This run uses the ASAP7 PDK with modified .lib files. The gates' delay, capacitance and power values were changed, so the results differ from those of the original ASAP7. The other PDK files (.lef, .gds, wire RC) are unchanged.

**src/rtl/sample_capture_ctrl_pkg.sv**
```systemverilog
// Shared definitions for the sampler capture path: FSM state encodings and
// small helpers used by the capture sequencer.
package sample_capture_ctrl_pkg;

   localparam int STATE_WIDTH = 2;

   typedef enum logic [STATE_WIDTH-1:0] {
      ST_IDLE  = 2'd0,
      ST_ARMED = 2'd1,
      ST_POST  = 2'd2,
      ST_DONE  = 2'd3
   } capture_state_e;

   // Samples are only taken while the capture is running.
   function automatic logic is_capturing(capture_state_e s);
      return (s == ST_ARMED) || (s == ST_POST);
   endfunction

endpackage

```
**src/rtl/sample_capture_ctrl_if.sv**
```systemverilog
// Write port toward the circular sample RAM.
interface sample_capture_ctrl_if #(
   parameter int DATA_WIDTH = 8,
   parameter int ADDR_WIDTH = 10
);
   logic                  wr_en;
   logic [ADDR_WIDTH-1:0] wr_addr;
   logic [DATA_WIDTH-1:0] wr_data;

   modport master (output wr_en, output wr_addr, output wr_data);
   modport slave  (input  wr_en, input  wr_addr, input  wr_data);
endinterface

```
**src/rtl/sample_capture_ctrl_rate_div.sv**
```systemverilog
// Programmable sample-rate divider: one tick every reload+1 enabled cycles,
// with the first tick on the first enabled cycle after a clear.
module sample_rate_div #(
   parameter int DIV_WIDTH = 16
) (
   input  logic                 clk,
   input  logic                 rst_n,
   input  logic                 clear,
   input  logic                 enable,
   input  logic [DIV_WIDTH-1:0] reload,
   output logic                 tick
);

   logic [DIV_WIDTH-1:0] count;

   assign tick = enable && (count == '0);

   always_ff @(posedge clk or negedge rst_n) begin
      if (!rst_n) begin
         count <= '0;
      end else if (clear) begin
         count <= '0;
      end else if (enable) begin
         if (count == '0) begin
            count <= reload;
         end else begin
            count <= count - DIV_WIDTH'(1);
         end
      end
   end

endmodule

```
**src/rtl/sample_capture_ctrl.sv**
```systemverilog
// Capture sequencer: divides the probe stream, fills a circular sample RAM
// while armed, detects a masked level/edge trigger and records post-trigger samples.
module sample_capture_ctrl
   import sample_capture_ctrl_pkg::*;
#(
   parameter int DATA_WIDTH = 8,
   parameter int ADDR_WIDTH = 10,
   parameter int DIV_WIDTH  = 16
) (
   input  logic                   clk,
   input  logic                   rst_n,
   input  logic [DATA_WIDTH-1:0]  sample_in,
   input  logic                   arm,
   input  logic                   abort,
   input  logic [DATA_WIDTH-1:0]  trig_mask,
   input  logic [DATA_WIDTH-1:0]  trig_value,
   input  logic                   trig_edge,
   input  logic [DIV_WIDTH-1:0]   rate_div,
   input  logic [ADDR_WIDTH-1:0]  post_count,
   sample_capture_ctrl_if.master  ram,
   output logic [STATE_WIDTH-1:0] state,
   output logic [ADDR_WIDTH-1:0]  trig_addr,
   output logic                   wrapped,
   output logic                   done
);

   capture_state_e cur_state, nxt_state;

   logic [DATA_WIDTH-1:0] mask_q;
   logic [DATA_WIDTH-1:0] value_q;
   logic                  edge_q;
   logic [DIV_WIDTH-1:0]  div_q;
   logic [ADDR_WIDTH-1:0] post_q;

   logic [ADDR_WIDTH-1:0] ptr;
   logic [ADDR_WIDTH-1:0] post_cnt;
   logic                  prev_match;

   logic arm_accept;
   logic tick;
   logic match;
   logic trig_hit;
   logic post_last;

   // Arm is only honoured from a stopped capture; abort always takes priority.
   assign arm_accept = arm && !abort && ((cur_state == ST_IDLE) || (cur_state == ST_DONE));
   assign match      = ((sample_in ^ value_q) & mask_q) == '0;
   assign trig_hit   = tick && (cur_state == ST_ARMED) && match && (!edge_q || !prev_match);
   assign post_last  = tick && (cur_state == ST_POST) && (post_cnt == ADDR_WIDTH'(1));
   assign state      = cur_state;

   sample_rate_div #(
      .DIV_WIDTH (DIV_WIDTH)
   ) u_rate_div (
      .clk    (clk),
      .rst_n  (rst_n),
      .clear  (arm_accept),
      .enable (is_capturing(cur_state)),
      .reload (div_q),
      .tick   (tick)
   );

   always_ff @(posedge clk or negedge rst_n) begin
      if (!rst_n) begin
         cur_state <= ST_IDLE;
      end else begin
         cur_state <= nxt_state;
      end
   end

   always_comb begin
      nxt_state = cur_state;
      if (abort) begin
         nxt_state = ST_IDLE;
      end else begin
         case (cur_state)
            ST_IDLE, ST_DONE: if (arm) nxt_state = ST_ARMED;
            ST_ARMED: begin
               if (trig_hit) nxt_state = (post_q == '0) ? ST_DONE : ST_POST;
            end
            ST_POST: if (post_last) nxt_state = ST_DONE;
            default: nxt_state = ST_IDLE;
         endcase
      end
   end

   // Config latch, write pointer, trigger bookkeeping and the registered RAM port.
   always_ff @(posedge clk or negedge rst_n) begin
      if (!rst_n) begin
         mask_q      <= '0;
         value_q     <= '0;
         edge_q      <= 1'b0;
         div_q       <= '0;
         post_q      <= '0;
         ptr         <= '0;
         post_cnt    <= '0;
         prev_match  <= 1'b1;
         trig_addr   <= '0;
         wrapped     <= 1'b0;
         done        <= 1'b0;
         ram.wr_en   <= 1'b0;
         ram.wr_addr <= '0;
         ram.wr_data <= '0;
      end else begin
         ram.wr_en <= 1'b0;
         if (abort) begin
            done <= 1'b0;
         end else if (arm_accept) begin
            mask_q     <= trig_mask;
            value_q    <= trig_value;
            edge_q     <= trig_edge;
            div_q      <= rate_div;
            post_q     <= post_count;
            ptr        <= '0;
            post_cnt   <= '0;
            prev_match <= 1'b1;
            trig_addr  <= '0;
            wrapped    <= 1'b0;
            done       <= 1'b0;
         end else if (tick) begin
            ram.wr_en   <= 1'b1;
            ram.wr_addr <= ptr;
            ram.wr_data <= sample_in;
            ptr         <= ptr + ADDR_WIDTH'(1);
            if (cur_state == ST_ARMED) begin
               prev_match <= match;
               if (ptr == '1) wrapped <= 1'b1;
               if (trig_hit) begin
                  trig_addr <= ptr;
                  post_cnt  <= post_q;
                  if (post_q == '0) done <= 1'b1;
               end
            end else begin
               post_cnt <= post_cnt - ADDR_WIDTH'(1);
               if (post_cnt == ADDR_WIDTH'(1)) done <= 1'b1;
            end
         end
      end
   end

endmodule

```
**src/flat_wrapper.sv**
```systemverilog
// flat-port wrapper written by rule: the top's interface ports become plain ports
module sample_capture_ctrl_flat import sample_capture_ctrl_pkg::*;
#(
   parameter int DATA_WIDTH = 8,
   parameter int ADDR_WIDTH = 10,
   parameter int DIV_WIDTH  = 16
)
  (clk, rst_n, sample_in, arm, abort, trig_mask, trig_value, trig_edge, rate_div, post_count, state, trig_addr, wrapped, done, ram_wr_en, ram_wr_addr, ram_wr_data);
  sample_capture_ctrl_if #(.DATA_WIDTH(DATA_WIDTH), .ADDR_WIDTH(ADDR_WIDTH)) ram_i ();
  input  logic clk;
  input  logic rst_n;
  input  logic [DATA_WIDTH-1:0] sample_in;
  input  logic arm;
  input  logic abort;
  input  logic [DATA_WIDTH-1:0] trig_mask;
  input  logic [DATA_WIDTH-1:0] trig_value;
  input  logic trig_edge;
  input  logic [DIV_WIDTH-1:0] rate_div;
  input  logic [ADDR_WIDTH-1:0] post_count;
  output logic [STATE_WIDTH-1:0] state;
  output logic [ADDR_WIDTH-1:0] trig_addr;
  output logic wrapped;
  output logic done;
  output wire logic [$bits(ram_i.wr_en)-1:0] ram_wr_en;
  output wire logic [$bits(ram_i.wr_addr)-1:0] ram_wr_addr;
  output wire logic [$bits(ram_i.wr_data)-1:0] ram_wr_data;
  assign ram_wr_en = ram_i.wr_en;
  assign ram_wr_addr = ram_i.wr_addr;
  assign ram_wr_data = ram_i.wr_data;
  sample_capture_ctrl #(.DATA_WIDTH(DATA_WIDTH), .ADDR_WIDTH(ADDR_WIDTH), .DIV_WIDTH(DIV_WIDTH)) u_core (.clk(clk), .rst_n(rst_n), .sample_in(sample_in), .arm(arm), .abort(abort), .trig_mask(trig_mask), .trig_value(trig_value), .trig_edge(trig_edge), .rate_div(rate_div), .post_count(post_count), .ram(ram_i), .state(state), .trig_addr(trig_addr), .wrapped(wrapped), .done(done));
endmodule
```
**config.mk**
```make
export PLATFORM = asap7
export DESIGN_NAME = sample_capture_ctrl_flat
export DESIGN_NICKNAME = d
export VERILOG_FILES = /design/src/rtl/sample_capture_ctrl_pkg.sv /design/src/rtl/sample_capture_ctrl_if.sv /design/src/rtl/sample_capture_ctrl_rate_div.sv /design/src/rtl/sample_capture_ctrl.sv /design/src/flat_wrapper.sv
export SDC_FILE = /design/constraint.sdc
export NUM_CORES = 1
export LEC_CHECK = 0
export BC_NLDM_LIB_FILES = /design/modified/asap7sc7p5t_AO_RVT_FF_nldm_211120.lib /design/modified/asap7sc7p5t_INVBUF_RVT_FF_nldm_220122.lib /design/modified/asap7sc7p5t_OA_RVT_FF_nldm_211120.lib /design/modified/asap7sc7p5t_SIMPLE_RVT_FF_nldm_211120.lib /design/modified/asap7sc7p5t_SEQ_RVT_FF_nldm_220123.lib
export BUFFER_PORTS_ARGS = -buffer_cell BUFx2_ASAP7_75t_R
export CORE_MARGIN = 1
export CORE_UTILIZATION = 51
export CORNER = BC
export CTS_CLUSTER_SIZE = 20
export DETAILED_ROUTE_END_ITERATION = 10
export PLACE_DENSITY_LB_ADDON = 0.25
export SYNTH_ARGS = -nofsm -noshare
export SYNTH_HDL_FRONTEND = slang
export SYNTH_SLANG_ARGS = --single-unit
```
**constraint.sdc**
```tcl
# times in ps, capacitances in fF
create_clock -name clk -period 460 [get_ports clk]
set_clock_uncertainty 20 [all_clocks]
set_input_delay 138 -clock clk [delete_from_list [all_inputs] [get_ports clk]]
set_output_delay 138 -clock clk [all_outputs]
set_load 2 [all_outputs]
```
**asap7_excerpts/config.mk**
```make
# Excerpt of asap7/config.mk
# A value set with ?= is a default, which the design's own settings replace.
export DONT_USE_CELLS          = *x1p*_ASAP7* *xp*_ASAP7*
export DONT_USE_CELLS          += SDF* ICG*
export MIN_ROUTING_LAYER       ?= M2
export MIN_CLK_ROUTING_LAYER   ?= M4
export MAX_ROUTING_LAYER       ?= M7
```
**asap7_excerpts/tech.lef**
```lef
# Excerpt of asap7/lef/asap7_tech_1x_201209.lef
LAYER M2
  TYPE ROUTING ;
  DIRECTION HORIZONTAL ;
  WIDTH 0.018 ;
  PITCH 0.045 0.036 ;
END M2
LAYER M3
  TYPE ROUTING ;
  DIRECTION VERTICAL ;
  PITCH 0.036 ;
  WIDTH 0.018 ;
END M3
LAYER M4
  TYPE ROUTING ;
  DIRECTION HORIZONTAL ;
  PITCH 0.048 ;
  WIDTH 0.024 ;
END M4
LAYER M5
  TYPE ROUTING ;
  DIRECTION VERTICAL ;
  PITCH 0.048 ;
  WIDTH 0.024 ;
END M5
LAYER M6
  TYPE ROUTING ;
  DIRECTION HORIZONTAL ;
  PITCH 0.064 ;
  WIDTH 0.032 ;
END M6
LAYER M7
  TYPE ROUTING ;
  DIRECTION VERTICAL ;
  PITCH 0.064 ;
  WIDTH 0.032 ;
  TYPE ROUTING ;
  DIRECTION VERTICAL ;
END M7
# Excerpt of asap7/lef/asap7sc7p5t_28_R_1x_220121a.lef
SITE asap7sc7p5t
  CLASS CORE ;
  SIZE 0.054 BY 0.270 ;
END asap7sc7p5t
```
**asap7_excerpts/setRC.tcl**
```tcl
# Excerpt of asap7/setRC.tcl
# Resistance in kohm and capacitance in fF, per um of wire. Final timing uses extracted values instead.
set_layer_rc -layer M2 -resistance 4.62311E-02 -capacitance 1.84542E-01
set_layer_rc -layer M3 -resistance 3.63251E-02 -capacitance 1.53955E-01
set_layer_rc -layer M4 -resistance 2.03083E-02 -capacitance 1.89434E-01
set_layer_rc -layer M5 -resistance 1.93005E-02 -capacitance 1.71593E-01
set_layer_rc -layer M6 -resistance 1.18619E-02 -capacitance 1.76146E-01
set_layer_rc -layer M7 -resistance 1.25311E-02 -capacitance 1.47030E-01
set_wire_rc -signal -resistance 3.23151E-02 -capacitance 1.73323E-01
set_wire_rc -clock -resistance 5.13971E-02 -capacitance 1.44549E-01
```
**asap7_excerpts/modified/cells.lib**
```liberty
/* modified .lib (not the original values) */
/* Excerpt of the modified library that the flow read. It holds, for a selection of cell families,
   the type with the most total area after synthesis (run 1). It also covers part of the worst setup
   path after synthesis (run 1). Delay tables are given for some arcs of that path, cut to the rows
   and columns near its slews and loads. Of an arc's conditions, only those that set its delay on
   the path are kept. Further tables are examples, with their first few index points only. All files
   have the units and conditions of the first. Everything else is left out. */
/* /design/modified/asap7sc7p5t_AO_RVT_FF_nldm_211120.lib (modified) */
library (asap7sc7p5t_AO_RVT_FF_nldm_211120) {
  delay_model : table_lookup;
  capacitive_load_unit (1,ff);
  leakage_power_unit : "1pW";
  time_unit : "1ps";
  voltage_unit : "1V";
  nom_voltage : 0.77;
  lu_table_template (delay_template_7x7_x1) {
    variable_1 : input_net_transition;
    variable_2 : total_output_net_capacitance;
  }
  power_lut_template (power_template_7x7_x1) {
    variable_1 : input_transition_time;
    variable_2 : total_output_net_capacitance;
  }
  cell (AO21x1_ASAP7_75t_R) {
    area : 0.08748;
    leakage_power () {
      value : 54.9501;
    }
    pin (Y) {
      direction : output;
      function : "(A1 * A2) + (B)";
      max_capacitance : 46.08;
      timing () {
        related_pin : "A1";
        timing_sense : positive_unate;
        timing_type : combinational;
        cell_rise (delay_template_7x7_x1) {
          index_1 ("40, 80, 160");
          index_2 ("0.72, 1.44, 2.88");
          values ( \
            "23.9642, 27.3403, 33.322", \
            "27.9632, 31.4361, 37.5093", \
            "32.3241, 36.0752, 42.359" \
          );
        }
      }
      internal_power () {
        related_pin : "B";
        when : "(!A1 * !A2)";
        rise_power (power_template_7x7_x1) {
          index_1 ("5, 10");
          index_2 ("0.72, 1.44, 2.88");
          values ( \
            "0.0747378, 0.0782538, 0.081303", \
            "0.0711492, 0.0740424, 0.0771984" \
          );
        }
      }
    }
    pin (A1) {
      direction : input;
      capacitance : 0.713009;
      rise_capacitance : 0.713009;
      fall_capacitance : 0.703337;
    }
    pin (A2) {
      direction : input;
      capacitance : 0.729299;
      rise_capacitance : 0.729299;
      fall_capacitance : 0.729101;
    }
    pin (B) {
      direction : input;
      capacitance : 0.729632;
      rise_capacitance : 0.720841;
      fall_capacitance : 0.729632;
    }
  }
  cell (AO21x2_ASAP7_75t_R) {
    area : 0.10206;
    pin (Y) {
      direction : output;
      function : "(A1 * A2) + (B)";
      max_capacitance : 92.16;
      timing () {
        related_pin : "B";
        timing_sense : positive_unate;
        timing_type : combinational;
        when : "(!A1 * !A2)";
        cell_rise (delay_template_7x7_x1) {
          index_1 ("5, 10, 20");
          index_2 ("1.44, 2.88");
          values ( \
            "16.9878, 20.1583", \
            "19.1874, 22.3428", \
            "23.0433, 26.1821" \
          );
        }
      }
    }
    pin (A1) {
      direction : input;
      capacitance : 0.71258;
      rise_capacitance : 0.71258;
      fall_capacitance : 0.704843;
    }
    pin (A2) {
      direction : input;
      capacitance : 0.730892;
      rise_capacitance : 0.730804;
      fall_capacitance : 0.730892;
    }
    pin (B) {
      direction : input;
      capacitance : 0.731183;
      rise_capacitance : 0.722908;
      fall_capacitance : 0.731183;
    }
  }
}
/* /design/modified/asap7sc7p5t_INVBUF_RVT_FF_nldm_220122.lib (modified) */
library (asap7sc7p5t_INVBUF_RVT_FF_nldm_211120) {
  lu_table_template (delay_template_7x7_x1) {
    variable_1 : input_net_transition;
    variable_2 : total_output_net_capacitance;
  }
  cell (BUFx2_ASAP7_75t_R) {
    area : 0.0729;
    leakage_power () {
      value : 63.4944;
    }
    pin (Y) {
      direction : output;
      function : "A";
      max_capacitance : 92.16;
    }
    pin (A) {
      direction : input;
      capacitance : 0.530879;
      rise_capacitance : 0.530879;
      fall_capacitance : 0.53057;
    }
  }
  cell (BUFx4f_ASAP7_75t_R) {
    area : 0.11664;
    pin (Y) {
      direction : output;
      function : "A";
      max_capacitance : 184.32;
      timing () {
        related_pin : "A";
        timing_sense : positive_unate;
        timing_type : combinational;
        cell_rise (delay_template_7x7_x1) {
          index_1 ("10, 20, 40");
          index_2 ("5.76, 11.52, 23.04");
          values ( \
            "25.3885, 31.8482, 44.1189", \
            "29.5396, 35.9709, 48.1981", \
            "35.1914, 41.7655, 54.0367" \
          );
        }
      }
    }
    pin (A) {
      direction : input;
      capacitance : 1.00275;
      rise_capacitance : 1.00275;
      fall_capacitance : 1.00224;
    }
  }
  cell (INVx1_ASAP7_75t_R) {
    area : 0.04374;
    leakage_power () {
      value : 29.6807;
    }
    pin (Y) {
      direction : output;
      function : "!A";
      max_capacitance : 46.08;
      timing () {
        related_pin : "A";
        timing_sense : negative_unate;
        timing_type : combinational;
        cell_rise (delay_template_7x7_x1) {
          index_1 ("5, 10");
          index_2 ("0.72, 1.44");
          values ( \
            "7.46469, 10.303", \
            "9.58895, 12.72" \
          );
        }
      }
    }
    pin (A) {
      direction : input;
      capacitance : 0.717902;
      rise_capacitance : 0.717862;
      fall_capacitance : 0.717902;
    }
  }
}
/* /design/modified/asap7sc7p5t_OA_RVT_FF_nldm_211120.lib (modified) */
library (asap7sc7p5t_OA_RVT_FF_nldm_211120) {
  lu_table_template (delay_template_7x7_x1) {
    variable_1 : input_net_transition;
    variable_2 : total_output_net_capacitance;
  }
  cell (OA21x2_ASAP7_75t_R) {
    area : 0.10206;
    leakage_power () {
      value : 91.1626;
    }
    pin (Y) {
      direction : output;
      function : "(A1 * B) + (A2 * B)";
      max_capacitance : 92.16;
    }
    pin (A1) {
      direction : input;
      capacitance : 0.77913;
      rise_capacitance : 0.768751;
      fall_capacitance : 0.77913;
    }
    pin (A2) {
      direction : input;
      capacitance : 0.817097;
      rise_capacitance : 0.817097;
      fall_capacitance : 0.81701;
    }
    pin (B) {
      direction : input;
      capacitance : 0.801764;
      rise_capacitance : 0.801764;
      fall_capacitance : 0.792858;
    }
  }
  cell (OA22x2_ASAP7_75t_R) {
    area : 0.1458;
    pin (Y) {
      direction : output;
      function : "(A1 * B1) + (A1 * B2) + (A2 * B1) + (A2 * B2)";
      max_capacitance : 92.16;
      timing () {
        related_pin : "B1";
        timing_sense : positive_unate;
        timing_type : combinational;
        when : "(A1 * !A2 * !B2)";
        cell_rise (delay_template_7x7_x1) {
          index_1 ("5, 10");
          index_2 ("1.44, 2.88");
          values ( \
            "25.9656, 29.8911", \
            "27.5095, 31.4571" \
          );
        }
      }
    }
    pin (A1) {
      direction : input;
      capacitance : 0.769626;
      rise_capacitance : 0.759993;
      fall_capacitance : 0.769626;
    }
    pin (A2) {
      direction : input;
      capacitance : 0.818485;
      rise_capacitance : 0.818103;
      fall_capacitance : 0.818485;
    }
    pin (B1) {
      direction : input;
      capacitance : 0.709636;
      rise_capacitance : 0.709636;
      fall_capacitance : 0.709201;
    }
    pin (B2) {
      direction : input;
      capacitance : 0.77894;
      rise_capacitance : 0.77894;
      fall_capacitance : 0.770642;
    }
  }
}
/* /design/modified/asap7sc7p5t_SIMPLE_RVT_FF_nldm_211120.lib (modified) */
library (asap7sc7p5t_SIMPLE_RVT_FF_nldm_250407) {
  lu_table_template (delay_template_7x7) {
    variable_1 : input_net_transition;
    variable_2 : total_output_net_capacitance;
  }
  power_lut_template (power_template_7x7) {
    variable_1 : input_transition_time;
    variable_2 : total_output_net_capacitance;
  }
  cell (AND3x1_ASAP7_75t_R) {
    area : 0.08748;
    cell_leakage_power : 69.6409;
    leakage_power () {
      value : 69.6409;
    }
    pin (Y) {
      direction : output;
      function : "(A * B * C)";
      max_capacitance : 46.08;
    }
    pin (A) {
      direction : input;
      capacitance : 0.842785;
      rise_capacitance : 0.841624;
      fall_capacitance : 0.842785;
    }
    pin (B) {
      direction : input;
      capacitance : 0.790057;
      rise_capacitance : 0.790057;
      fall_capacitance : 0.775646;
    }
    pin (C) {
      direction : input;
      capacitance : 0.832588;
      rise_capacitance : 0.832588;
      fall_capacitance : 0.817187;
    }
  }
  cell (AND4x1_ASAP7_75t_R) {
    area : 0.10206;
    pin (Y) {
      direction : output;
      function : "(A * B * C * D)";
      max_capacitance : 46.08;
      timing () {
        related_pin : "C";
        timing_sense : positive_unate;
        timing_type : combinational;
        cell_rise (delay_template_7x7) {
          index_1 ("10, 20, 40");
          index_2 ("0.72, 1.44");
          values ( \
            "37.3657, 42.2756", \
            "39.8079, 44.7052", \
            "43.5455, 48.5999" \
          );
        }
      }
      timing () {
        related_pin : "D";
        timing_sense : positive_unate;
        timing_type : combinational;
        cell_rise (delay_template_7x7) {
          index_1 ("5, 10, 20");
          index_2 ("2.88, 5.76");
          values ( \
            "49.7588, 64.0305", \
            "50.7586, 65.0357", \
            "52.5198, 66.8034" \
          );
        }
      }
    }
    pin (A) {
      direction : input;
      capacitance : 0.848291;
      rise_capacitance : 0.846741;
      fall_capacitance : 0.848291;
    }
    pin (B) {
      direction : input;
      capacitance : 0.791878;
      rise_capacitance : 0.791878;
      fall_capacitance : 0.778278;
    }
    pin (C) {
      direction : input;
      capacitance : 0.789623;
      rise_capacitance : 0.789623;
      fall_capacitance : 0.774815;
    }
    pin (D) {
      direction : input;
      capacitance : 0.812772;
      rise_capacitance : 0.812772;
      fall_capacitance : 0.797024;
    }
  }
  cell (NAND2x1_ASAP7_75t_R) {
    area : 0.08748;
    cell_leakage_power : 72.2926;
    leakage_power () {
      value : 72.2926;
    }
    pin (Y) {
      direction : output;
      function : "(!A) + (!B)";
      max_capacitance : 46.08;
      timing () {
        related_pin : "A";
        timing_sense : negative_unate;
        timing_type : combinational;
        cell_rise (delay_template_7x7) {
          index_1 ("5, 10");
          index_2 ("0.72, 1.44, 2.88");
          values ( \
            "9.22838, 11.6111, 16.2427", \
            "11.1788, 13.5758, 18.2389" \
          );
        }
      }
    }
    pin (A) {
      direction : input;
      capacitance : 1.08977;
      rise_capacitance : 1.08977;
      fall_capacitance : 1.05576;
    }
    pin (B) {
      direction : input;
      capacitance : 1.09136;
      rise_capacitance : 1.08973;
      fall_capacitance : 1.09136;
    }
  }
  cell (NOR2x1_ASAP7_75t_R) {
    area : 0.08748;
    cell_leakage_power : 45.8729;
    leakage_power () {
      value : 45.8729;
    }
    pin (Y) {
      direction : output;
      function : "(!A * !B)";
      max_capacitance : 46.08;
      timing () {
        related_pin : "A";
        timing_sense : negative_unate;
        timing_type : combinational;
        cell_rise (delay_template_7x7) {
          index_1 ("5, 10, 20");
          index_2 ("0.72, 1.44");
          values ( \
            "8.30596, 10.6185", \
            "9.79789, 12.1842", \
            "11.72, 14.5651" \
          );
        }
      }
      internal_power () {
        related_pin : "B";
        rise_power (power_template_7x7) {
          index_1 ("5, 10");
          index_2 ("0.72, 1.44");
          values ( \
            "0.372977, 0.381597", \
            "0.363394, 0.370542" \
          );
        }
      }
    }
    pin (A) {
      direction : input;
      capacitance : 1.24196;
      rise_capacitance : 1.20013;
      fall_capacitance : 1.24196;
    }
    pin (B) {
      direction : input;
      capacitance : 1.25878;
      rise_capacitance : 1.25878;
      fall_capacitance : 1.25654;
    }
  }
  cell (OR3x1_ASAP7_75t_R) {
    area : 0.08748;
    cell_leakage_power : 89.5522;
    leakage_power () {
      value : 89.5522;
    }
    pin (Y) {
      direction : output;
      function : "(A) + (B) + (C)";
      max_capacitance : 46.08;
      timing () {
        related_pin : "A";
        timing_sense : positive_unate;
        timing_type : combinational;
        cell_rise (delay_template_7x7) {
          index_1 ("5, 10");
          index_2 ("0.72, 1.44");
          values ( \
            "10.8842, 13.152", \
            "12.4175, 14.6882" \
          );
        }
      }
    }
    pin (A) {
      direction : input;
      capacitance : 0.575252;
      rise_capacitance : 0.575252;
      fall_capacitance : 0.574171;
    }
    pin (B) {
      direction : input;
      capacitance : 0.539605;
      rise_capacitance : 0.529285;
      fall_capacitance : 0.539605;
    }
    pin (C) {
      direction : input;
      capacitance : 0.568716;
      rise_capacitance : 0.557183;
      fall_capacitance : 0.568716;
    }
  }
  cell (TIEHIx1_ASAP7_75t_R) {
    area : 0.04374;
    cell_leakage_power : 0.56215;
    leakage_power () {
      value : 0.56215;
    }
    pin (H) {
      direction : output;
      function : "1";
    }
  }
  cell (XOR2x2_ASAP7_75t_R) {
    area : 0.16038;
    cell_leakage_power : 99.3636;
    leakage_power () {
      value : 99.3636;
    }
    pin (Y) {
      direction : output;
      function : "(A * !B) + (!A * B)";
      max_capacitance : 92.16;
      timing () {
        related_pin : "B";
        timing_sense : non_unate;
        timing_type : combinational;
        cell_rise (delay_template_7x7) {
          index_1 ("5, 10");
          index_2 ("1.44, 2.88, 5.76");
          values ( \
            "27.5573, 30.5944, 35.7917", \
            "29.4548, 32.5006, 37.6848" \
          );
        }
      }
    }
    pin (A) {
      direction : input;
      capacitance : 1.31449;
      rise_capacitance : 1.21271;
      fall_capacitance : 1.31449;
    }
    pin (B) {
      direction : input;
      capacitance : 1.4279;
      rise_capacitance : 1.4279;
      fall_capacitance : 1.41926;
    }
  }
}
/* /design/modified/asap7sc7p5t_SEQ_RVT_FF_nldm_220123.lib (modified) */
library (asap7sc7p5t_SEQ_RVT_FF_nldm_220123) {
  lu_table_template (delay_template_7x7) {
    variable_1 : input_net_transition;
    variable_2 : total_output_net_capacitance;
  }
  power_lut_template (passive_power_template_7x1) {
    variable_1 : input_transition_time;
  }
  cell (DFFASRHQNx1_ASAP7_75t_R) {
    area : 0.37908;
    leakage_power () {
      value : 135.376;
    }
    pin (QN) {
      direction : output;
      function : "IQN";
      max_capacitance : 46.08;
      timing () {
        related_pin : "CLK";
        timing_sense : non_unate;
        timing_type : rising_edge;
        cell_rise (delay_template_7x7) {
          index_1 ("5, 10, 20");
          index_2 ("0.72, 1.44, 2.88");
          values ( \
            "37.6828, 41.2853, 47.2315", \
            "39.2282, 42.841, 48.7901", \
            "41.9901, 45.6034, 51.5519" \
          );
        }
      }
    }
    pin (CLK) {
      direction : input;
      capacitance : 0.538373;
      rise_capacitance : 0.538373;
      fall_capacitance : 0.538165;
      internal_power () {
        when : "(!D * !RESETN * !SETN * !QN)";
        rise_power (passive_power_template_7x1) {
          index_1 ("5, 10");
          values ( \
            "0.2676, 0.263728" \
          );
        }
      }
    }
    pin (D) {
      direction : input;
      capacitance : 0.667069;
      rise_capacitance : 0.667069;
      fall_capacitance : 0.663947;
    }
    pin (RESETN) {
      direction : input;
      capacitance : 0.859113;
      rise_capacitance : 0.859113;
      fall_capacitance : 0.856324;
    }
    pin (SETN) {
      direction : input;
      capacitance : 1.24597;
      rise_capacitance : 1.24346;
      fall_capacitance : 1.24597;
    }
    ff (IQN,IQNN) {
      clear : "!SETN";
      clocked_on : "CLK";
      next_state : "!D";
      preset : "!RESETN";
    }
  }
}
```
# results with the modified .lib
# Cells and area after synthesis (run 1), for the excerpt's cell types
# cell_type count area_um2
set synth_cell_usage {}
lappend synth_cell_usage {DFFASRHQNx1 113 42.836}
lappend synth_cell_usage {AO21x1 86 7.523}
lappend synth_cell_usage {NOR2x1 46 4.024}
lappend synth_cell_usage {NAND2x1 44 3.849}
lappend synth_cell_usage {OR3x1 37 3.237}
lappend synth_cell_usage {AND3x1 30 2.624}
lappend synth_cell_usage {INVx1 59 2.581}
lappend synth_cell_usage {BUFx2 32 2.333}
lappend synth_cell_usage {OA21x2 20 2.041}
lappend synth_cell_usage {XOR2x2 12 1.925}
lappend synth_cell_usage {AND4x1 18 1.837}
lappend synth_cell_usage {OA22x2 5 0.729}
lappend synth_cell_usage {BUFx4f 2 0.233}
lappend synth_cell_usage {AO21x2 1 0.102}
lappend synth_cell_usage {TIEHIx1 1 0.044}
lappend synth_cell_usage {{types not in the excerpt (19)} 93 10.862}
lappend synth_cell_usage {total 599 86.780}

# Worst setup path after synthesis (run 1), arc by arc
# OpenSTA, ideal clock, no wires.
dict set report synth_path_start {
  path_kind {input -> register}
  port_arrival_ps 138.0
}
# cell_type arc edge_in_out input_slew_ps load_fF cell_delay_ps
set synth_path_arcs {}
lappend synth_path_arcs {XOR2x2 B->Y fall->rise 0.0 0.71 24.1}
lappend synth_path_arcs {OA22x2 B1->Y rise->rise 8.2 0.81 25.2}
lappend synth_path_arcs {AND4x1 D->Y rise->rise 10.9 4.91 61.0}
lappend synth_path_arcs {AO21x1 A1->Y rise->rise 58.6 2.69 34.5}
lappend synth_path_arcs {BUFx4f A->Y rise->rise 28.5 7.10 33.4}
lappend synth_path_arcs {AND4x1 C->Y rise->rise 22.4 0.72 40.3}
lappend synth_path_arcs {AO21x2 B->Y rise->rise 17.9 0.67 20.6}
dict set report synth_capture {
  arrival_time_ps 377.1
  t_required_ps 424.7
  path_slack_ps 47.6
}

# results with the modified .lib
==> results of run 1 <==
## through the flow
step	util	power, uW	hold slack (ps)
6_report	0.6177	1209	25.50
5_1_grt	0.6177	1254	27.53
4_1_cts	0.6177	1212	25.76
3_5_place_dp	0.5907	848.3	25.53
3_3_place_gp	0.5907	842.9	24.94
2_1_floorplan	-	757.3	23.34
## per-layer routing
layer / GRT usage / wire length [microns] / vias up / part of all wire
M1: - / - / 2301 / -
M2: 0.2144 / 620 / 3304 / 0.37
M3: 0.1877 / 841 / 361 / 0.50
M4: 0.02888 / 155 / 70 / 0.092
M5: 0.03225 / 61 / 0 / 0.036
M6: 0 / 0 / 0 / 0
M7: 0 / 0 / - / 0
## worst max-delay path by stage
stage / endpoint / startpoint
global placement: u_core.post_cnt[5]$_DFFE_PN0P_ / sample_in[0]
global route: u_core.ram.wr_addr[4]$_DFFE_PN0P_ / u_core.u_rate_div.count[4]$_DFFE_PN0P_
detailed placement: u_core.post_cnt[6]$_DFFE_PN0P_ / sample_in[7]
finish: u_core.ram.wr_addr[4]$_DFFE_PN0P_ / u_core.u_rate_div.count[4]$_DFFE_PN0P_
CTS: u_core.ram.wr_addr[4]$_DFFE_PN0P_ / u_core.u_rate_div.count[4]$_DFFE_PN0P_
floorplan: u_core.post_cnt[8]$_DFFE_PN0P_ / sample_in[7]
## layout by cell type, fill, tap and decap left out, types with 20 or more instances in the layout
master       synthesis  routed
DFFASRHQNx1        113     113
TIEHIx1              1     113
AO21x1              86      86
BUFx2               32      86
INVx1               59      59
NOR2x1              46      46
NAND2x1             44      44
OR3x1               37      37
AND3x1              30      29
AND2x2              21      21
OA21x2              20      20
## area by class of cell
class                           instances  area [sq um]  share of cell area
Multi-Input combinational cell        383         37.85              0.3633
Tap cell                               96         2.799             0.02687
Clock buffer                           21         3.776             0.03625
Tie cell                              113         4.943             0.04745
Sequential cell                       113         42.84              0.4112
Clock inverter                         10        0.7727            0.007418
Timing Repair Buffer                  110         8.617             0.08272
Inverter                               59         2.581             0.02477
## sequential cells by signal, summed over array words and instances, names as in the netlist
register / flops
u_core.div_q: 16
u_core.u_rate_div.count: 16
u_core.post_cnt: 10
u_core.post_q: 10
u_core.ptr: 10
u_core.ram.wr_addr: 10
u_core.trig_addr: 10
u_core.mask_q: 8
u_core.ram.wr_data: 8
u_core.value_q: 8
u_core.state: 2
u_core.done: 1
u_core.edge_q: 1
u_core.prev_match: 1
u_core.ram.wr_en: 1
u_core.wrapped: 1
## worst max-delay path, stage by stage, from the launching register on
cell and delay, ps:
DFFASRHQNx1 60, AND4x2 72, AND4x2 72, AND2x4 41, AND3x1 61, BUFx6f 45
OA21x2 32
## power groups by stage
stage	Clock [uW]	Combinational [uW]	Sequential (uW)
after global placement	0	423	420
after CTS	368	429	415
after detailed placement	0	427	421
final	364	429	415
after floorplan	0	379	378
after global routing	383	450	420
## cell families after synthesis
kind of cell,count (synthesis),share of synthesized area
XOR/XNOR,19,0.03511
AO/OA/AOI/OAI,152,0.1779
AND/OR/NAND/NOR,212,0.2218
flip-flops,113,0.4936
other,1,0.0005040
buffers and inverters,102,0.07107
==> run metrics, run 1 <==
status=finished, final reports clean; share of layout cells above drive strength 1=0.2744; DP Wirelength=1246 microns; Rel. slew slack=0.4615; Final Max Tran Viols=0; Critical R2R Capture=u_core.ram.wr_addr[4]$_DFFE_PN0P_; largest net degree at the start of global routing=54; setup bufs post-CTS=0; # setup viols final=0; Yosys top cell area share=0.4936; Area contributors post-synth=DFFASRHQNx1, AO21x1, NOR2x1; power density over the cells=11600 nW/um^2; CTS tree=done; dpl cells=874; Mapped Avg Cell Area=0.1449 sq um; PortBufs=87; hold_sp=u_core.wrapped$_DFFE_PN0P_; CTS H-Tree Depth=4; CP Data Required Time=522 ps; type of the worst min-delay path=flip-flop to flip-flop; Syn Std Cell Area=86.78 sq um; synthesis-stage register bit count=113; I/O pins=88; CTS root buf=BUFx4; leakage=0.04169 uW; switch share=0.4261; die area=226.3 sq um; GRT Util Overall=0.09421; nets@finish=852; Area Overhead vs Synth=20.04%; Die Y=15.04 microns; register area share after synthesis=0.4936; Worst EP arrival=489 ps; Yosys top cell by area=DFFASRHQNx1; count leader, synth=DFFASRHQNx1; FF-to-FF path depth=6; Clock transition at path regs=17 ps; Routed WL=1678 microns; Maximum Capacitance Violations=0; post_cts resized=0; Max VDD drop=3.577 mV; Hold Path End=u_core.wrapped$_DFFE_PN0P_; ys async rst share=1.000; vias in the first global route=5775; pre-CTS setup slack=34.05 ps; Placed Area=99.63 sq um; R2R setup slack=33 ps; setup tns final=0 ps; DRC=0; Yosys cell types=34; Cells after Synth=599; Cells on Worst Hold Path=1; fin crit share=0.9274; number of vias per cell=6.670; CTS Sinks=113; Iter 0 DRT Violations=191; Synth Flop Type=DFFASRHQNx1; Worst-Margin Slew=172.3 ps; GP Congestion=0.5668; Min Clock Period, post-route=426.6 ps; Gate power share=0.355; CTS hold repair buffers=0; Psw=515.0 uW; Die Wd=15.04 microns; sequential share of power=0.343; core area=168.7 sq um; Crit Path Max Fanout=15; total grt overflow=0; RSZ-0062 raised after global routing=false; Filler cells=853; Wirelength per Cell=1.854 microns; drt pass-1 iters=4; Yosys warnings=1; Initial Util=0.5145; Cell Count, Final, Fillers Out=905; ANT nets after route=0; hold violation total from the final report=0; global-route wire length before repair=2754 microns; Row Count=48; clock network fraction of total power=0.301; Final Cell Area=104.2 sq um; Commonest cells post-synth=DFFASRHQNx1, AO21x1, INVx1; diode count=0; Num CTS Buffers=17; worst setup slack after layout=33.39 ps; CP Launch Type=flip-flop; worst setup path category=flip-flop to flip-flop; Worst-Skew Late Latency=99 ps; P_int=693.7 uW; critical path capture point type=flip-flop; Clock Tree Buf Depth=2; Max Clock Freq=2344 MHz; R2R Path Start=u_core.u_rate_div.count[4]$_DFFE_PN0P_; routed vias=6036
Power figures use the tool's default switching activity.
==> run 2: changes to the inputs <==
CORE_ASPECT_RATIO = 0.7   (was not set)
# results with the modified .lib
==> run metrics, run 2 (same netlist as run 1, synthesis figures left out) <==
leakage=0.04178 uW (was 0.04169 uW); status=finished, final reports clean (unchanged); critical path capture point type=flip-flop (unchanged); nets@finish=848 (was 852); post_cts resized=0 (unchanged); CTS hold repair buffers=0 (unchanged); Initial Util=0.5167 (was 0.5145); CTS Sinks=113 (unchanged); Min Clock Period, post-route=435.5 ps (was 426.6 ps); Worst EP arrival=498 ps (was 489 ps); CP Data Required Time=522 ps (about the same); vias in the first global route=5654 (was 5775); Iter 0 DRT Violations=224 (was 191); die area=227.2 sq um (was 226.3 sq um); Wirelength per Cell=2.002 microns (was 1.854 microns); GRT Util Overall=0.09715 (was 0.09421); largest registers=u_core.div_q x16, u_core.u_rate_div.count x16 (unchanged); DP Wirelength=1295 microns (was 1246 microns); worst setup path category=flip-flop to flip-flop (unchanged); setup tns final=0 ps (unchanged); Critical-path top delay cell=AND4x2 (unchanged); Worst-Skew Late Latency=99 ps (about the same); Routed WL=1772 microns (was 1678 microns); crit-path cells=AND4x1, AND4x2, AND2x4, AND3x1, BUFx3, OA21x2 (was AND4x2, AND4x2, AND2x4, AND3x1, BUFx6f, OA21x2); power density over the cells=11770 nW/um^2 (was 11600 nW/um^2); Clock transition at path regs=18 ps (was 17 ps); routed length on M3=807 microns (was 841 microns); Crit Path Max Fanout=18 (was 15); core area=168.0 sq um (was 168.7 sq um); global-route wire length before repair=2785 microns (was 2754 microns); # setup viols final=0 (unchanged); Area Overhead vs Synth=19.52% (was 20.04%); share of layout cells above drive strength 1=0.2708 (was 0.2744); Die Y=12.91 microns (was 15.04 microns); RSZ-0062 raised after global routing=false (unchanged); Rel. slew slack=0.5762 (was 0.4615); I/O pins=88 (unchanged); Row Count=40 (was 48); CP top delay family=simple AND/OR/NAND/NOR gates (unchanged); PortBufs=87 (unchanged); largest net degree at the start of global routing=58 (was 54); DRC=0 (unchanged); routed vias=6223 (was 6036); total grt overflow=0 (unchanged); Die Wd=17.59 microns (was 15.04 microns); CP Launch Type=flip-flop (unchanged); Worst-Margin Slew=135.6 ps (was 172.3 ps); Maximum Capacitance Violations=0 (unchanged); type of the worst min-delay path=flip-flop to flip-flop (unchanged); setup bufs post-CTS=0 (unchanged); fin crit share=0.9468 (was 0.9274); Final Max Tran Viols=0 (unchanged); diode count=0 (unchanged); Max Clock Freq=2296 MHz (was 2344 MHz); Max VDD drop=5.037 mV (was 3.577 mV); commonest cells after routing, fill and taps aside=DFFASRHQNx1, TIEHIx1, AO21x1, BUFx2, INVx1 (unchanged); M4 WL post-DR=225 microns (was 155 microns); slowest stage delay, CP=85 ps (was 72 ps); CTS root buf=BUFx4 (unchanged); hold violation total from the final report=0 (unchanged); Num CTS Buffers=17 (unchanged); number of vias per cell=7.032 (was 6.670); drt pass-1 iters=4 (unchanged); GP Congestion=0.5744 (was 0.5668); WL M2=689 microns (was 620 microns); CTS H-Tree Depth=4 (unchanged); Clock Tree Buf Depth=2 (unchanged); ANT nets after route=0 (unchanged); final design utilization=0.6175 (was 0.6177); Critical path buffers and inverters=1 (unchanged); CTS tree=done (unchanged)
==> run 2: cell count changes in the layout (fill, tap and decap cells not counted), sizes merged <==
cell,previous run,this run
INV,69,68
BUF,131,128
==> run 2: final cells by class <==
| type | instances | area (sq um) |
|---|---|---|
| Clock buffer | 22 | 3.907 |
| Clock inverter | 9 | 0.7144 |
| Fill cell | 889 | 64.24 |
| Inverter | 59 | 2.581 |
| Multi-Input combinational cell | 383 | 37.85 |
| Sequential cell | 113 | 42.84 |
| Tap cell | 80 | 2.333 |
| Tie cell | 113 | 4.943 |
| Timing Repair Buffer | 106 | 8.558 |
==> run 2: final timing paths <==
check                      slack, ps  cells past startpoint                                   start                                      end
setup / recovery                  24                      6  u_core.u_rate_div.count[1]$_DFFE_PN0P_        u_core.ram.wr_addr[8]$_DFFE_PN0P_
hold / removal                    25                      1              u_core.wrapped$_DFFE_PN0P_               u_core.wrapped$_DFFE_PN0P_
setup reg to reg                  24                      6  u_core.u_rate_div.count[1]$_DFFE_PN0P_        u_core.ram.wr_addr[8]$_DFFE_PN0P_
hold reg to reg                   25                      1              u_core.wrapped$_DFFE_PN0P_               u_core.wrapped$_DFFE_PN0P_
max in group asynchronous        268                      2                                   rst_n  u_core.u_rate_div.count[14]$_DFFE_PN0P_
min in group asynchronous         51                      1                                   rst_n           u_core.post_cnt[1]$_DFFE_PN0P_
==> run 2: routing by layer <==
layer | GRT usage | up-vias | share of wire
M7 | 0 | - | 0
M6 | 0 | 0 | 0
M5 | 0.02839 | 0 | 0.028
M4 | 0.04006 | 63 | 0.13
M3 | 0.1742 | 422 | 0.46
M2 | 0.2410 | 3445 | 0.39
M1 | - | 2293 | -
==> run 2: worst reg2reg max path, stage by stage (launching register included) <==
cell         delay, ps
DFFASRHQNx1         58
AND4x1              79
AND4x2              86
AND2x4              41
AND3x1              39
BUFx3               51
OA21x2              46
==> run 2: through the flow <==
step                      hold WS, ps  cell area [sq um]  cells  total power, uW  setup slack (ps)
final                           25.42              103.7    885             1221             24.49
after global routing            26.98              103.7    885             1265             16.98
after floorplan                 23.34              91.68    711            757.3             47.55
after detailed placement        25.75              99.10    854            853.9             34.58
after global placement          24.95              99.10    854            845.2             37.29
after CTS                       26.00              103.7    885             1222             30.40
==> run 2: report_power, final <==
| group | total [uW] | internal (uW) | leakage, uW | switching [uW] |
|---|---|---|---|---|
| clock network | 370 | 203 | 0.00310 | 166 |
| registers | 417 | 323 | 0.00887 | 93.5 |
| logic | 435 | 172 | 0.0298 | 263 |
==> run 3: changes to the inputs <==
clock period = 470 ps   (was 460 ps; I/O delays follow)
# results with the modified .lib
==> run metrics, run 3 (same netlist as run 1, synthesis figures left out) <==
R2R Path Start=u_core.u_rate_div.count[0]$_DFFE_PN0P_ (was u_core.u_rate_div.count[1]$_DFFE_PN0P_); Die Wd=17.59 microns (unchanged); post_cts resized=0 (unchanged); ANT nets after route=0 (unchanged); Critical-path top delay cell=AND4x2 (unchanged); die area=227.2 sq um (unchanged); Routed WL=1771 microns (was 1772 microns); RSZ-0062 raised after global routing=false (unchanged); critical path capture point type=flip-flop (unchanged); worst setup slack after layout=26.31 ps (was 24.49 ps); commonest cells after routing, fill and taps aside=DFFASRHQNx1, TIEHIx1, AO21x1, BUFx2, INVx1 (unchanged); status=finished, final reports clean (unchanged); CTS root buf=BUFx4 (unchanged); DRC=0 (unchanged); CTS hold repair buffers=0 (unchanged); setup tns final=0 ps (unchanged); GP Congestion=0.5829 (was 0.5744); diode count=0 (unchanged); largest registers=u_core.div_q x16, u_core.u_rate_div.count x16 (unchanged); drt pass-1 iters=4 (unchanged); CP Data Required Time=531 ps (was 522 ps); largest net degree at the start of global routing=76 (was 58); crit-path cells=AND4x1, AND4x2, AND2x4, AND3x1, BUFx3, OA21x2 (unchanged); nets@finish=846 (was 848); share of layout cells above drive strength 1=0.2699 (was 0.2708); worst hold margin=25.16 ps (was 25.42 ps); Maximum Capacitance Violations=0 (unchanged); Placed Area=98.98 sq um (was 99.10 sq um); number of vias per cell=7.033 (was 7.032); Final Max Tran Viols=0 (unchanged); I/O pins=88 (unchanged); Max VDD drop=4.503 mV (was 5.037 mV); GRT Util Overall=0.09813 (was 0.09715); Critical path buffers and inverters=1 (unchanged); total grt overflow=0 (unchanged); pre-CTS setup slack=31.27 ps (was 34.58 ps); CTS tree=done (unchanged); DP Wirelength=1289 microns (was 1295 microns); setup bufs post-CTS=0 (unchanged); slowest stage delay, CP=84 ps (was 85 ps); Worst-Margin Slew=248.8 ps (was 135.6 ps); leakage=0.04171 uW (was 0.04178 uW); Clock transition at path regs=18 ps (about the same); Max Clock Freq=2254 MHz (was 2296 MHz); vias in the first global route=5664 (was 5654); PortBufs=87 (unchanged); CTS Sinks=113 (unchanged); type of the worst min-delay path=flip-flop to flip-flop (unchanged); Final Cell Area=103.6 sq um (was 103.7 sq um); Rel. slew slack=0.2226 (was 0.5762); Wirelength per Cell=2.003 microns (was 2.002 microns); hold violation total from the final report=0 (unchanged); worst setup path category=flip-flop to flip-flop (unchanged); Iter 0 DRT Violations=188 (was 224); Num CTS Buffers=17 (unchanged); CP Launch Type=flip-flop (unchanged); Row Count=40 (unchanged); core area=168.0 sq um (unchanged); Crit Path Max Fanout=18 (unchanged); Worst EP arrival=505 ps (was 498 ps); CTS H-Tree Depth=4 (unchanged); Clock Tree Buf Depth=2 (unchanged); Crit. Startpoint=u_core.u_rate_div.count[0]$_DFFE_PN0P_ (was u_core.u_rate_div.count[1]$_DFFE_PN0P_); hold_sp=u_core.wrapped$_DFFE_PN0P_ (unchanged); Min Clock Period, post-route=443.7 ps (was 435.5 ps); Worst-Skew Late Latency=100 ps (was 99 ps); Design Power=1193 uW (was 1221 uW); Die Y=12.91 microns (unchanged); fin crit share=0.9440 (was 0.9468); power density over the cells=11510 nW/um^2 (was 11770 nW/um^2); CP top delay family=simple AND/OR/NAND/NOR gates (unchanged); Initial Util=0.5167 (unchanged); Area Overhead vs Synth=19.41% (was 19.52%); global-route wire length before repair=2834 microns (was 2785 microns); # setup viols final=0 (unchanged); routed vias=6217 (was 6223)
run 3: path summary, 6_finish.rpt:
| path | endpoint | slack (ps) | depth (start not counted) |
|---|---|---|---|
| worst max-delay path | u_core.ram.wr_addr[0]$_DFFE_PN0P_ | 26 | 6 |
| worst min-delay path | u_core.wrapped$_DFFE_PN0P_ | 25 | 1 |
| worst max register to register | u_core.ram.wr_addr[0]$_DFFE_PN0P_ | 26 | 6 |
| worst min register to register | u_core.wrapped$_DFFE_PN0P_ | 25 | 1 |
| max in group asynchronous | u_core.u_rate_div.count[8]$_DFFE_PN0P_ | 267 | 2 |
| min in group asynchronous | u_core.post_cnt[2]$_DFFE_PN0P_ | 48 | 1 |
run 3: stage by stage:
stage | std cells | util
2_1_floorplan | 711 | -
3_3_place_gp | 852 | 0.5893
3_5_place_dp | 852 | 0.5893
4_1_cts | 884 | 0.6169
5_1_grt | 884 | 0.6169
6_report | 884 | 0.6169
run 3: cell type report:
cell class,instances,area [sq um]
clock inverter,10,0.7436
timing repair buffer,104,8.442
tap,80,2.333
sequential,113,42.84
clock buffer,22,3.893
fill,884,64.34
inverter,59,2.581
multi-input combinational,383,37.85
tie,113,4.943
run 3: per-layer routing:
layer  wire (microns)  track usage
M6                  0            0
M2                687       0.2423
M5                 51      0.02876
M4                223      0.04249
M3                808       0.1750
M7                  0            0
run 3: power by group:
part	switching, uW	internal [uW]
registers	95.2	316
clock network	163	199
logic	252	168
total	510	683
